==> src/rtl/i2c_fifo_sequencer.sv <==
// Sequences one I2C master transaction (START, address, data bytes, STOP) between the
// APB-side TX/RX FIFOs and the I2C byte engine. Define SEQ_TIMEOUT_EN to enable the TX stall timeout.
module i2c_fifo_sequencer #(
  parameter int CNT_WIDTH      = 8,
  parameter int TIMEOUT_CYCLES = 255
) (
  input  logic                 PCLK,
  input  logic                 PRESET,
  input  logic                 start,
  input  logic [6:0]           slave_addr,
  input  logic                 rw,
  input  logic [CNT_WIDTH-1:0] byte_count,
  input  logic                 tx_empty,
  input  logic [7:0]           tx_data,
  output logic                 tx_rd_en,
  input  logic                 rx_full,
  output logic                 rx_wr_en,
  output logic [7:0]           rx_data,
  output logic                 eng_valid,
  output logic [1:0]           eng_cmd,
  output logic [7:0]           eng_wdata,
  output logic                 eng_last,
  input  logic                 eng_ready,
  input  logic                 eng_done,
  input  logic [7:0]           eng_rdata,
  input  logic                 eng_nack,
  output logic                 busy,
  output logic                 done,
  output logic [1:0]           err_code
);

  localparam logic [3:0] ST_IDLE    = 4'd0;
  localparam logic [3:0] ST_START   = 4'd1;
  localparam logic [3:0] ST_ADDR    = 4'd2;
  localparam logic [3:0] ST_WAIT_TX = 4'd3;
  localparam logic [3:0] ST_WRITE   = 4'd4;
  localparam logic [3:0] ST_WAIT_RX = 4'd5;
  localparam logic [3:0] ST_READ    = 4'd6;
  localparam logic [3:0] ST_STOP    = 4'd7;
  localparam logic [3:0] ST_FINISH  = 4'd8;

  localparam logic [1:0] CMD_START = 2'b00;
  localparam logic [1:0] CMD_WRITE = 2'b01;
  localparam logic [1:0] CMD_READ  = 2'b10;
  localparam logic [1:0] CMD_STOP  = 2'b11;

  logic [3:0]           state_q, state_d;
  logic [6:0]           addr_q, addr_d;
  logic                 rw_q, rw_d;
  logic [CNT_WIDTH-1:0] cnt_q, cnt_d;
  logic                 busy_q, busy_d;
  logic                 done_q, done_d;
  logic [1:0]           err_q, err_d;
  logic                 eng_valid_q, eng_valid_d;
  logic [1:0]           eng_cmd_q, eng_cmd_d;
  logic [7:0]           eng_wdata_q, eng_wdata_d;
  logic                 eng_last_q, eng_last_d;
  logic                 pend_q, pend_d;
  logic                 tx_rd_en_q, tx_rd_en_d;
  logic                 rx_wr_en_q, rx_wr_en_d;
  logic [7:0]           rx_data_q, rx_data_d;
  logic                 is_cmd_state;
  logic                 cmd_done;
  logic                 last_byte;

`ifdef SEQ_TIMEOUT_EN
  localparam int TO_W = $clog2(TIMEOUT_CYCLES + 1);
  logic [TO_W-1:0] to_cnt_q, to_cnt_d;
  logic            to_hit;
  assign to_hit = (to_cnt_q == TO_W'(TIMEOUT_CYCLES - 1));
`else
  logic timeout_unused;
  assign timeout_unused = (TIMEOUT_CYCLES != 0);
`endif

  function automatic logic [1:0] cmd_for(input logic [3:0] st);
    case (st)
      ST_START: cmd_for = CMD_START;
      ST_READ:  cmd_for = CMD_READ;
      ST_STOP:  cmd_for = CMD_STOP;
      default:  cmd_for = CMD_WRITE;
    endcase
  endfunction

  assign is_cmd_state = (state_q == ST_START) || (state_q == ST_ADDR) || (state_q == ST_WRITE) ||
                        (state_q == ST_READ)  || (state_q == ST_STOP);
  // Only a completion for an accepted, still-outstanding command is honoured.
  assign cmd_done  = pend_q && eng_done;
  assign last_byte = (cnt_q == CNT_WIDTH'(1));

  always_comb begin
    state_d     = state_q;
    addr_d      = addr_q;
    rw_d        = rw_q;
    cnt_d       = cnt_q;
    busy_d      = busy_q;
    done_d      = 1'b0;
    err_d       = err_q;
    eng_valid_d = eng_valid_q;
    eng_cmd_d   = eng_cmd_q;
    eng_wdata_d = eng_wdata_q;
    eng_last_d  = eng_last_q;
    pend_d      = pend_q;
    tx_rd_en_d  = 1'b0;
    rx_wr_en_d  = 1'b0;
    rx_data_d   = rx_data_q;
`ifdef SEQ_TIMEOUT_EN
    to_cnt_d    = '0;
`endif

    // A command state raises its request once, on the first cycle with nothing in flight.
    if (eng_valid_q && eng_ready) begin
      eng_valid_d = 1'b0;
      pend_d      = 1'b1;
    end else if (is_cmd_state && !eng_valid_q && !pend_q) begin
      eng_valid_d = 1'b1;
      eng_cmd_d   = cmd_for(state_q);
      eng_last_d  = (state_q == ST_READ) && last_byte;
      if (state_q == ST_ADDR) eng_wdata_d = {addr_q, rw_q};
    end
    if (cmd_done) pend_d = 1'b0;

    case (state_q)
      ST_IDLE: begin
        if (start) begin
          addr_d      = slave_addr;
          rw_d        = rw;
          cnt_d       = byte_count;
          err_d       = 2'b00;
          busy_d      = 1'b1;
          state_d     = ST_START;
          eng_valid_d = 1'b1;
          eng_cmd_d   = CMD_START;
          eng_last_d  = 1'b0;
        end
      end
      ST_START: if (cmd_done) state_d = ST_ADDR;
      ST_ADDR: begin
        if (cmd_done) begin
          if (eng_nack) begin
            err_d   = 2'b01;
            state_d = ST_STOP;
          end else if (cnt_q == '0) begin
            state_d = ST_STOP;
          end else begin
            state_d = rw_q ? ST_WAIT_RX : ST_WAIT_TX;
          end
        end
      end
      ST_WAIT_TX: begin
        if (!tx_empty) begin
          tx_rd_en_d  = 1'b1;
          eng_wdata_d = tx_data;
          state_d     = ST_WRITE;
        end
`ifdef SEQ_TIMEOUT_EN
        else if (to_hit) begin
          err_d   = 2'b11;
          state_d = ST_STOP;
        end else begin
          to_cnt_d = to_cnt_q + TO_W'(1);
        end
`endif
      end
      ST_WRITE: begin
        if (cmd_done) begin
          if (eng_nack) begin
            err_d   = 2'b10;
            state_d = ST_STOP;
          end else begin
            cnt_d   = cnt_q - CNT_WIDTH'(1);
            state_d = last_byte ? ST_STOP : ST_WAIT_TX;
          end
        end
      end
      ST_WAIT_RX: if (!rx_full) state_d = ST_READ;
      ST_READ: begin
        if (cmd_done) begin
          rx_data_d  = eng_rdata;
          rx_wr_en_d = 1'b1;
          cnt_d      = cnt_q - CNT_WIDTH'(1);
          state_d    = last_byte ? ST_STOP : ST_WAIT_RX;
        end
      end
      ST_STOP: begin
        if (cmd_done) begin
          busy_d  = 1'b0;
          done_d  = 1'b1;
          state_d = ST_FINISH;
        end
      end
      ST_FINISH: state_d = ST_IDLE;
      default:   state_d = ST_IDLE;
    endcase
  end

  always_ff @(posedge PCLK) begin
    if (PRESET) begin
      state_q     <= ST_IDLE;
      addr_q      <= '0;
      rw_q        <= 1'b0;
      cnt_q       <= '0;
      busy_q      <= 1'b0;
      done_q      <= 1'b0;
      err_q       <= 2'b00;
      eng_valid_q <= 1'b0;
      eng_cmd_q   <= 2'b00;
      eng_wdata_q <= '0;
      eng_last_q  <= 1'b0;
      pend_q      <= 1'b0;
      tx_rd_en_q  <= 1'b0;
      rx_wr_en_q  <= 1'b0;
      rx_data_q   <= '0;
`ifdef SEQ_TIMEOUT_EN
      to_cnt_q    <= '0;
`endif
    end else begin
      state_q     <= state_d;
      addr_q      <= addr_d;
      rw_q        <= rw_d;
      cnt_q       <= cnt_d;
      busy_q      <= busy_d;
      done_q      <= done_d;
      err_q       <= err_d;
      eng_valid_q <= eng_valid_d;
      eng_cmd_q   <= eng_cmd_d;
      eng_wdata_q <= eng_wdata_d;
      eng_last_q  <= eng_last_d;
      pend_q      <= pend_d;
      tx_rd_en_q  <= tx_rd_en_d;
      rx_wr_en_q  <= rx_wr_en_d;
      rx_data_q   <= rx_data_d;
`ifdef SEQ_TIMEOUT_EN
      to_cnt_q    <= to_cnt_d;
`endif
    end
  end

  assign tx_rd_en  = tx_rd_en_q;
  assign rx_wr_en  = rx_wr_en_q;
  assign rx_data   = rx_data_q;
  assign eng_valid = eng_valid_q;
  assign eng_cmd   = eng_cmd_q;
  assign eng_wdata = eng_wdata_q;
  assign eng_last  = eng_last_q;
  assign busy      = busy_q;
  assign done      = done_q;
  assign err_code  = err_q;

endmodule

==> config.mk <==
export PLATFORM = asap7
export DESIGN_NAME = i2c_fifo_sequencer
export DESIGN_NICKNAME = d
export VERILOG_FILES = /design/src/rtl/i2c_fifo_sequencer.sv
export SDC_FILE = /design/constraint.sdc
export NUM_CORES = 1
export LEC_CHECK = 0
export BUFFER_PORTS_ARGS = -buffer_cell BUFx2_ASAP7_75t_R
export CORE_MARGIN = 1
export CORE_UTILIZATION = 45
export CORNER = TC
export DETAILED_ROUTE_END_ITERATION = 10
export HOLD_SLACK_MARGIN = 8.0
export PLACE_DENSITY = 0.69
export SLEW_MARGIN = 20
export SYNTH_ARGS = -nofsm -noshare
export SYNTH_HDL_FRONTEND = slang
export SYNTH_SLANG_ARGS = --single-unit
export TNS_END_PERCENT = 100
==> constraint.sdc <==
# times in ps, capacitances in fF
create_clock -name PCLK -period 340 [get_ports PCLK]
set_clock_uncertainty 15 [all_clocks]
set_input_delay 102 -clock PCLK [delete_from_list [all_inputs] [get_ports PCLK]]
set_output_delay 102 -clock PCLK [all_outputs]
set_load 2 [all_outputs]
# Word-level counts from Yosys, hierarchy flattened
# Cells that the tools add are included.
dict set report word_totals {
  regBits 47
  input_bits 40
  out_inout_bits 26
  elab_cells 113
}
dict set report classes {
  add_sub_neg 1
  n_eq_ne 19
  n_mux 49
  bitwise 3
  n_reduce_logical 26
}
# op n
set ops {}
lappend ops {{8-bit 2-to-1 mux} 9}
lappend ops {{4-bit 2-to-1 mux} 8}
lappend ops {{4-bit one-hot mux with 8 select lines} 1}
lappend ops {{8-bit one-hot mux with 3 select lines} 1}
lappend ops {{2-bit != test (second input constant)} 11}
lappend ops {{2-bit 2-to-1 mux} 10}
lappend ops {{4-bit by 3-bit equality test with 1-bit output (second input constant)} 4}
lappend ops {{3-bit 2-to-1 mux} 5}
lappend ops {{1-bit 2-to-1 mux} 12}
lappend ops {{2-bit one-hot mux with 3 select lines} 2}
lappend ops {{4-bit by 2-bit equality test with 1-bit output (second input constant)} 2}
lappend ops {{8-bit by 1-bit equality test with 1-bit output (second input constant)} 1}
lappend ops {{8-bit logical NOT} 1}
lappend ops {{8-bit AND reduction} 1}
lappend ops {{2-bit OR reduction} 4}
lappend ops {{8-bit by 1-bit subtractor with 8-bit output (second input constant)} 1}
lappend ops {{6-bit AND reduction} 1}
lappend ops {{3-bit nonzero test} 2}
lappend ops {{1-bit logical AND} 5}
lappend ops {{5-bit AND reduction} 1}
lappend ops {{4-bit by 1-bit equality test with 1-bit output (second input constant)} 1}
lappend ops {{4-bit logical NOT} 1}
lappend ops {{1-bit logical OR} 4}
lappend ops {{2-bit AND reduction} 2}
lappend ops {{5 further kinds} 8}

# Logic depth before layout (Yosys ltp)
# Gate-level depths: netlist (run 1).
dict set report depth {
  ltp_word 11
  depth_mapped 7
  mapped_depth_nobuf 5
}

# Worst setup path after synthesis (run 1)
# OpenSTA, ideal clock, no wires.
dict set report synth_path {
  kind {reg2reg}
  startpoint {reg state_q[0]}
  endpoint {reg eng_wdata_q[5], in the netlist eng_wdata[5]}
  setup_time_ps 20.1
  t_arrival_ps 241.0
  setup_slack_ps 63.9
  stages_incl_launch_ff 8
  n_path_buf 2
  period_less_slack_ps 276.1
  cell_sequence {DFFHQNx1 > BUFx4f > NAND2x1 > OR5x1 > AND2x4 > BUFx6f > NAND2x1 > OA211x2}
}
dict set report synth_via {
  elab_chain_cells 11
  word_cells_on_any_way 17
  cone_classes {6 x eq/ne; 5 x mux; 6 x reduce/logical}
}
# item line_no
set synth_lines {}
lappend synth_lines {{from (decl)} 47} ;# logic [3:0] state_q, state_d;
lappend synth_lines {{from (signal assigned)} 218} ;# state_q <= state_d;
lappend synth_lines {{4-bit by 1-bit equality test with 1-bit output or 4-bit by 2-bit equality test with 1-bit output (tied branches)} {85, 119}}
lappend synth_lines {{1-bit logical OR (3 in series)} 85} ;# assign is_cmd_state = (state_q == ST_START) || (state_q == ST_ADDR) || (state_q == ST_WRITE) ||
lappend synth_lines {{1-bit logical OR} 86} ;# (state_q == ST_READ) || (state_q == ST_STOP);
lappend synth_lines {{1-bit logical AND (2 in series)} 115} ;# end else if (is_cmd_state && !eng_valid_q && !pend_q) begin
lappend synth_lines {{8-bit 2-to-1 mux} 115}
lappend synth_lines {{8-bit 2-to-1 mux} 112} ;# if (eng_valid_q && eng_ready) begin
lappend synth_lines {{8-bit 2-to-1 mux} 151} ;# if (!tx_empty) begin
lappend synth_lines {{8-bit 2-to-1 mux (*)} 123} ;# case (state_q)
lappend synth_lines {{to (signal assigned)} 227} ;# eng_wdata_q <= eng_wdata_d;
lappend synth_lines {{to (decl)} 56} ;# logic [7:0] eng_wdata_q, eng_wdata_d;
# Every way passes the cells marked *; elsewhere a longest branch is shown, timed or not.
# A chain may end at the register's enable or synchronous reset.

# Worst setup path after layout (run 1)
dict set report layout_path {
  startpoint {reg state_q[1]}
  endpoint {reg eng_wdata_q[0], in the netlist eng_wdata[0]}
}
# The elaborated chain is that of the path after synthesis.

==> qor.yml, run 1 <==
die_h_um: 11.1
core.rowCount: 33
ctsResizeCount: 0
cp-start-kind: "flip-flop"
status: "finished clean"
netlist.area_leader.share_pct: 37.1
dieArea_um2: 122
synth_top_area_cell: "DFFHQNx1"
grt_start_max_net_pins: 34
die_w_um: 11.1
path_clk_slew_ps: 45
cp_slowest_cell: "DFFHQNx1"
ant_nets: 0
postLayoutCoreUtil_pct: 53.9
cts_buffers: 5
coreArea_um2: 80.4
final_max_slew_viol_count: 0
critPathKind: "reg2reg"
critical-path-max-stage-delay_ps: 85
setup-violations-final: 0
cts_hold_buf: 0
required_ps: 372
antenna_cells: 0
maxCapViolCount: 0
reg2reg_from: "state_q[1]"
vdd_ir_drop_max_mv: 3.66
place.gp.congestion: 0.523
synth_seq_cells: 47
io_pins: 66
grtUsageTotal_pct: 7.37
overflow: 0
cp-end-kind: "flip-flop"
drive_above_1_share_pct: 39.2
firstDrtPassIters: 4
htreeDepth: 2
ys_seq_area_share_pct: 37.1
wl_m2_um: 285
syn_area_per_cell_um2: 0.124
via_per_inst: 6.64
routed_wl_um: 742
detail_route.wl_per_cell_um: 1.74
period_needed_ps: 314
hold_violations: 0
synthTopCellsByArea: "DFFHQNx1 37%, OA211x2 9.2%, AO21x1 6.4%"
root_buffer: "BUFx2"
setup_tns_ps: 0
async_flop_share_pct: 0
nets: 399
hold_start: "eng_cmd[0]"
yosysWarningCount: 1
drc_errors: 0
whs_path_depth: 1
path_max_fanout: 19
layout_worst_path_cycle_share_pct: 92.4
synth.most_common_cell: "DFFHQNx1"
clk-insertion-delay-late_ps: 58
fmax_mhz: 3180
cp_data_arrival_time_ps: 346
yosys-top-cells-count: "47 x DFFHQNx1, 41 x INVx1, 29 x OA211x2"
synth_area_um2: 36.9
syn_nets: 337
rrSetupSlack_ps: 26
grt_pass1_wl_um: 1190
ys.flop_type: "DFFHQNx1"
max_slew_margin_pct: 74.7
cts_setup_buffers: 0
p_per_area_mw_per_mm2: 15300
highest_layer: "M5"
dr_wl_m4_um: 81
tritoncts: "built"
reg2reg_depth: 6
holdPathEnd: "eng_cmd[0]"
worstMarginPinSlew_ps: 80.8
min-delay-path-class: "reg2reg"
r2r-end: "eng_wdata[0]"
crit_chain: "BUFx6f, INVx3, AND5x2, AND2x2, AO21x1, OA211x2"
floorplan.initialDensity_pct: 46.0
dr_wl_m3_um: 347
port_buffers: 65
grt_pass1_vias: 2553
area_delta_synth_final_pct: 17.2
drt-initial-drc-count: 81
post-dp-hpwl_um: 560
num_vias: 2827
grt_setup_unrepaired: "no"
leakage_nw: 38.2
power.total_uw: 662
clockBufferDepth: 2
synthCells: 297
cts_sinks: 47
synth_cell_types: 33
## report_power, final
part           switching [mW]  internal (mW)  leakage (nW)  total [mW]
Clock                  0.0543         0.0205         0.563      0.0747
Sequential             0.0353          0.230          10.4       0.265
Combinational           0.166          0.156          27.2       0.322
## critical path: cells and delay by family (launching register included)
family / cells / cell delay, ps
AOI/OAI and AO/OA: 2 / 40
and+or+nand+nor: 2 / 101
buffers and inverters: 2 / 59
DFF: 1 / 85
## layer usage
layer | GRT usage [%] | up-vias
M2 | 16.9 | 1438
M5 | 2.15 | 0
M1 | - | 1164
M6 | 0 | 0
M3 | 14.1 | 190
M7 | 0 | -
M4 | 2.92 | 35
## through the flow
step           cells  hold slack, ps  area (um^2)  setup WS [ps]
3_5_place_dp     418            38.2         42.7           30.7
3_3_place_gp     418            38.1         42.7           35.8
2_1_floorplan    297            36.4         36.9           63.9
6_report         426            35.8         43.3           25.8
5_1_grt          426            39.5         43.3           19.5
4_1_cts          426            36.7         43.3           27.2
## registers in the layout (all words and copies together), names as in the netlist, 2 cells and up
name / cells
cnt_q: 8
eng_wdata: 8
rx_data: 8
addr_q: 7
state_q: 4
eng_cmd: 2
err_code: 2
## cell families (layout without fill, tap and decap cells)
kind of cell / Yosys count / after routing / share of synthesized area, %
and+or+nand+nor: 95 / 95 / 24.5
AOI/OAI and AO/OA: 91 / 91 / 27.5
buffers and inverters: 62 / 125 / 10.0
DFF: 47 / 47 / 37.1
xor gates and xnor gates: 2 / 2 / 0.868
## cell type report
cell class / count / area, um^2
Clock buffer: 6 / 0.437
Clock inverter: 2 / 0.146
Fill cell: 458 / 37.1
Inverter: 42 / 1.87
Multi-Input combinational cell: 188 / 19.5
Sequential cell: 47 / 13.7
Tap cell: 66 / 1.92
Timing Repair Buffer: 75 / 5.67
## cells in the final DEF (no fill, tap or decap), drive strengths merged
cell type | Yosys | routed
AND2 | 12 | 12
OR2 | 2 | 2
OAI21 | 8 | 8
BUF | 20 | 81
DFFHQN | 47 | 47
AOI22 | 1 | 1
OR5 | 2 | 2
AO32 | 8 | 8
XNOR2 | 2 | 2
AO22 | 1 | 1
AND5 | 8 | 8
OA21 | 8 | 8
INV | 42 | 44
AOI21 | 4 | 4
OR4 | 1 | 1
OR3 | 6 | 6
AND3 | 17 | 17
NAND3 | 1 | 1
OA31 | 1 | 1
OA22 | 1 | 1
AND4 | 5 | 5
AOI221 | 3 | 3
OA211 | 29 | 29
NOR2 | 16 | 16
NAND2 | 25 | 25
AO21 | 27 | 27
## worst max path at each step
stage	slack, ps	to	start
4_1_cts	27	eng_wdata[0]	state_q[1]
3_5_place_dp	31	eng_wdata[0]	state_q[1]
2_1_floorplan	64	eng_wdata[5]	state_q[0]
6_report	26	eng_wdata[0]	state_q[1]
5_1_grt	19	cnt_q[4]	state_q[0]
3_3_place_gp	36	eng_wdata[0]	state_q[1]
Note: power is estimated with default switching activity, not from simulation.
==> inputs of run 2 (changes only) <==
--- a/config.mk
+++ b/config.mk
@@ -6,12 +6,15 @@
 export NUM_CORES = 1
 export LEC_CHECK = 0
 export BUFFER_PORTS_ARGS = -buffer_cell BUFx2_ASAP7_75t_R
+export CELL_PAD_IN_SITES_DETAIL_PLACEMENT = 1
+export CELL_PAD_IN_SITES_GLOBAL_PLACEMENT = 2
 export CORE_MARGIN = 1
-export CORE_UTILIZATION = 45
+export CORE_UTILIZATION = 34
 export CORNER = TC
 export DETAILED_ROUTE_END_ITERATION = 10
+export GPL_TIMING_DRIVEN = 0
 export HOLD_SLACK_MARGIN = 8.0
-export PLACE_DENSITY = 0.69
+export PLACE_DENSITY_LB_ADDON = 0.1
 export SLEW_MARGIN = 20
 export SYNTH_ARGS = -nofsm -noshare
 export SYNTH_HDL_FRONTEND = slang
==> run 2 against run 1 <==
Net effect:
- clock power is 3% higher
- sequential share of layout area fell by 0.80 points
- sequential power about the same
- non-clock buffer count increased by 9
- die area is 26% higher
- critical path depth grew 1
- sequential cell count did not move
- total power rose by 3.0%
- final cell count is 4.5% higher
- maximum frequency grew 6.2%
- via count rose by 2.6%
- final area increased by 2.6%
- critical path type unchanged
- highest routed layer unchanged
==> qor.yml, run 2 (synthesis gave the netlist of run 1 again) <==
num_vias: 2900
grt_setup_unrepaired: "no"
cp_slowest_cell: "DFFHQNx1"
reg2reg_depth: 7
setup_tns_ps: 0
dp_cells: 437
grtUsagem4_pct: 2.18
fmax_mhz: 3380
grtUsageTotal_pct: 7.18
critical-path-max-stage-delay_ps: 68
critPathCapture: "eng_wdata[6]"
coreArea_um2: 106
post-dp-hpwl_um: 668
final_common_cell: "BUFx2"
root_buffer: "BUFx2"
critical_path.n_buffers_inverters: 2
io_pins: 66
design_area_um2: 44.4
grt_start_max_net_pins: 15
reg2reg_from: "state_q[0]"
area_delta_synth_final_pct: 20.2
cts_sinks: 47
globalRoute.busiestLayer: "M2"
cpMostUsedCell: "NAND2x1"
seq_power_share_pct: 38.4
cts_setup_buffers: 0
pwr-share-comb_pct: 50.4
critPathKind: "reg2reg"
min-delay-path-class: "reg2reg"
clockBufferDepth: 2
firstDrtPassIters: 2
drt-initial-drc-count: 52
port_buffers: 64
cts_hold_buf: 0
required_ps: 374
grt_pass1_wl_um: 1400
leakage_nw: 39.4
mostFrequentLayoutCells: "82 x BUFx2, 47 x DFFHQNx1, 41 x INVx1, 29 x OA211x2, 27 x AO21x1"
path_clk_slew_ps: 43
drc_errors: 0
pwr-share-clk_pct: 11.2
ant_nets: 0
power.switching_uw: 265
via_per_inst: 6.52
detail_route.wl_per_cell_um: 2.00
path_depth: 7
dpl-instance-area_um2: 43.8
cellInternalPower_uw: 416
crit_start: "state_q[0]"
max_slew_margin_pct: 79.2
vdd_ir_drop_max_mv: 3.40
ctsResizeCount: 0
maxCapViolCount: 0
cp_data_arrival_time_ps: 330
final_cell_count_no_fill: 445
grtUsagem3_pct: 14.1
crit_family: "simple AND/OR/NAND/NOR gates"
final_max_slew_viol_count: 0
dieArea_um2: 154
tritoncts: "built"
cp-end-kind: "flip-flop"
worstMarginPinSlew_ps: 66.5
m2_usage_pct: 16.1
crit_chain: "BUFx4f, NAND2x1, OR5x1, AND2x4, BUFx6f, NAND2x1, OA211x2"
r2r-end: "eng_wdata[6]"
p_per_area_mw_per_mm2: 15400
die_w_um: 12.4
antenna_cells: 0
core.rowCount: 38
status: "finished clean"
hold_violations: 0
period_needed_ps: 296
drive_above_1_share_pct: 40.7
place.gp.congestion: 0.524
layout_worst_path_cycle_share_pct: 87.1
rrSetupSlack_ps: 44
die_h_um: 12.4
nets: 408
cp-start-kind: "flip-flop"
clk-insertion-delay-late_ps: 59
path_max_fanout: 10
cts_buffers: 5
routed_wl_um: 892
htreeDepth: 2
postLayoutCoreUtil_pct: 41.7
netSwitchingFraction_pct: 38.9
floorplan.initialDensity_pct: 34.7
setup-violations-final: 0
overflow: 0
grt_pass1_vias: 2889
==> run 2: cell count changes in the layout (fill, tap and decap cells not counted) <==
cell    previous run  this run
BUFx2             71        82
BUFx3              9         3
BUFx6f             1         4
BUFx4f             0         1
==> run 2: worst reg2reg max path: cells and delay by family, from the launching register on <==
family,cells,stage delay [ps]
compound gates,1,27
buf+inv,2,55
flops,1,68
simple gates,4,121
==> run 2: layout make-up <==
cell class                 count  area [um^2]
fill                         710         62.0
clock buffer                   6        0.437
multi-input combinational    188         19.5
sequential                    47         13.7
buffer                        20         1.84
clock inverter                 2        0.146
timing repair buffer          64         4.67
tap                           76         2.22
inverter                      42         1.87
==> run 2: how the worst min path moves through the flow <==
stage | cells past startpoint | end | startpoint | slack [ps]
after CTS | 1 | eng_cmd[0] | eng_cmd[0] | 37
after detailed placement | 1 | eng_cmd[0] | eng_cmd[0] | 39
after global placement | 1 | eng_cmd[0] | eng_cmd[0] | 38
final | 1 | eng_cmd[0] | eng_cmd[0] | 37
after global routing | 1 | eng_cmd[0] | eng_cmd[0] | 39
after floorplan | 1 | eng_cmd[0] | eng_cmd[0] | 36
==> run 2: metal layers <==
layer  routed length (um)  vias to the layer above
M7                      0                        -
M5                     40                        0
M1                      -                     1182
M3                    412                      138
M2                    367                     1538
M6                      0                        0
M4                     72                       42
==> run 2: power by group through the flow <==
| stage | combinational [mW] | clock (mW) | sequential, mW |
|---|---|---|---|
| finish | 0.343 | 0.0767 | 0.262 |
| global route | 0.364 | 0.0840 | 0.264 |
| CTS | 0.345 | 0.0783 | 0.262 |
| detailed placement | 0.344 | 0 | 0.270 |
| global placement | 0.344 | 0 | 0.270 |
| floorplan | 0.288 | 0 | 0.266 |
==> run 2: stage by stage <==
| step | hold slack, ps | power [mW] | worst slack (ps) |
|---|---|---|---|
| after floorplan | 36.4 | 0.554 | 63.9 |
| after global placement | 38.0 | 0.614 | 32.1 |
| after detailed placement | 38.6 | 0.614 | 31.5 |
| after CTS | 36.9 | 0.686 | 44.9 |
| after global routing | 39.5 | 0.712 | 34.2 |
| final | 36.8 | 0.682 | 44.0 |
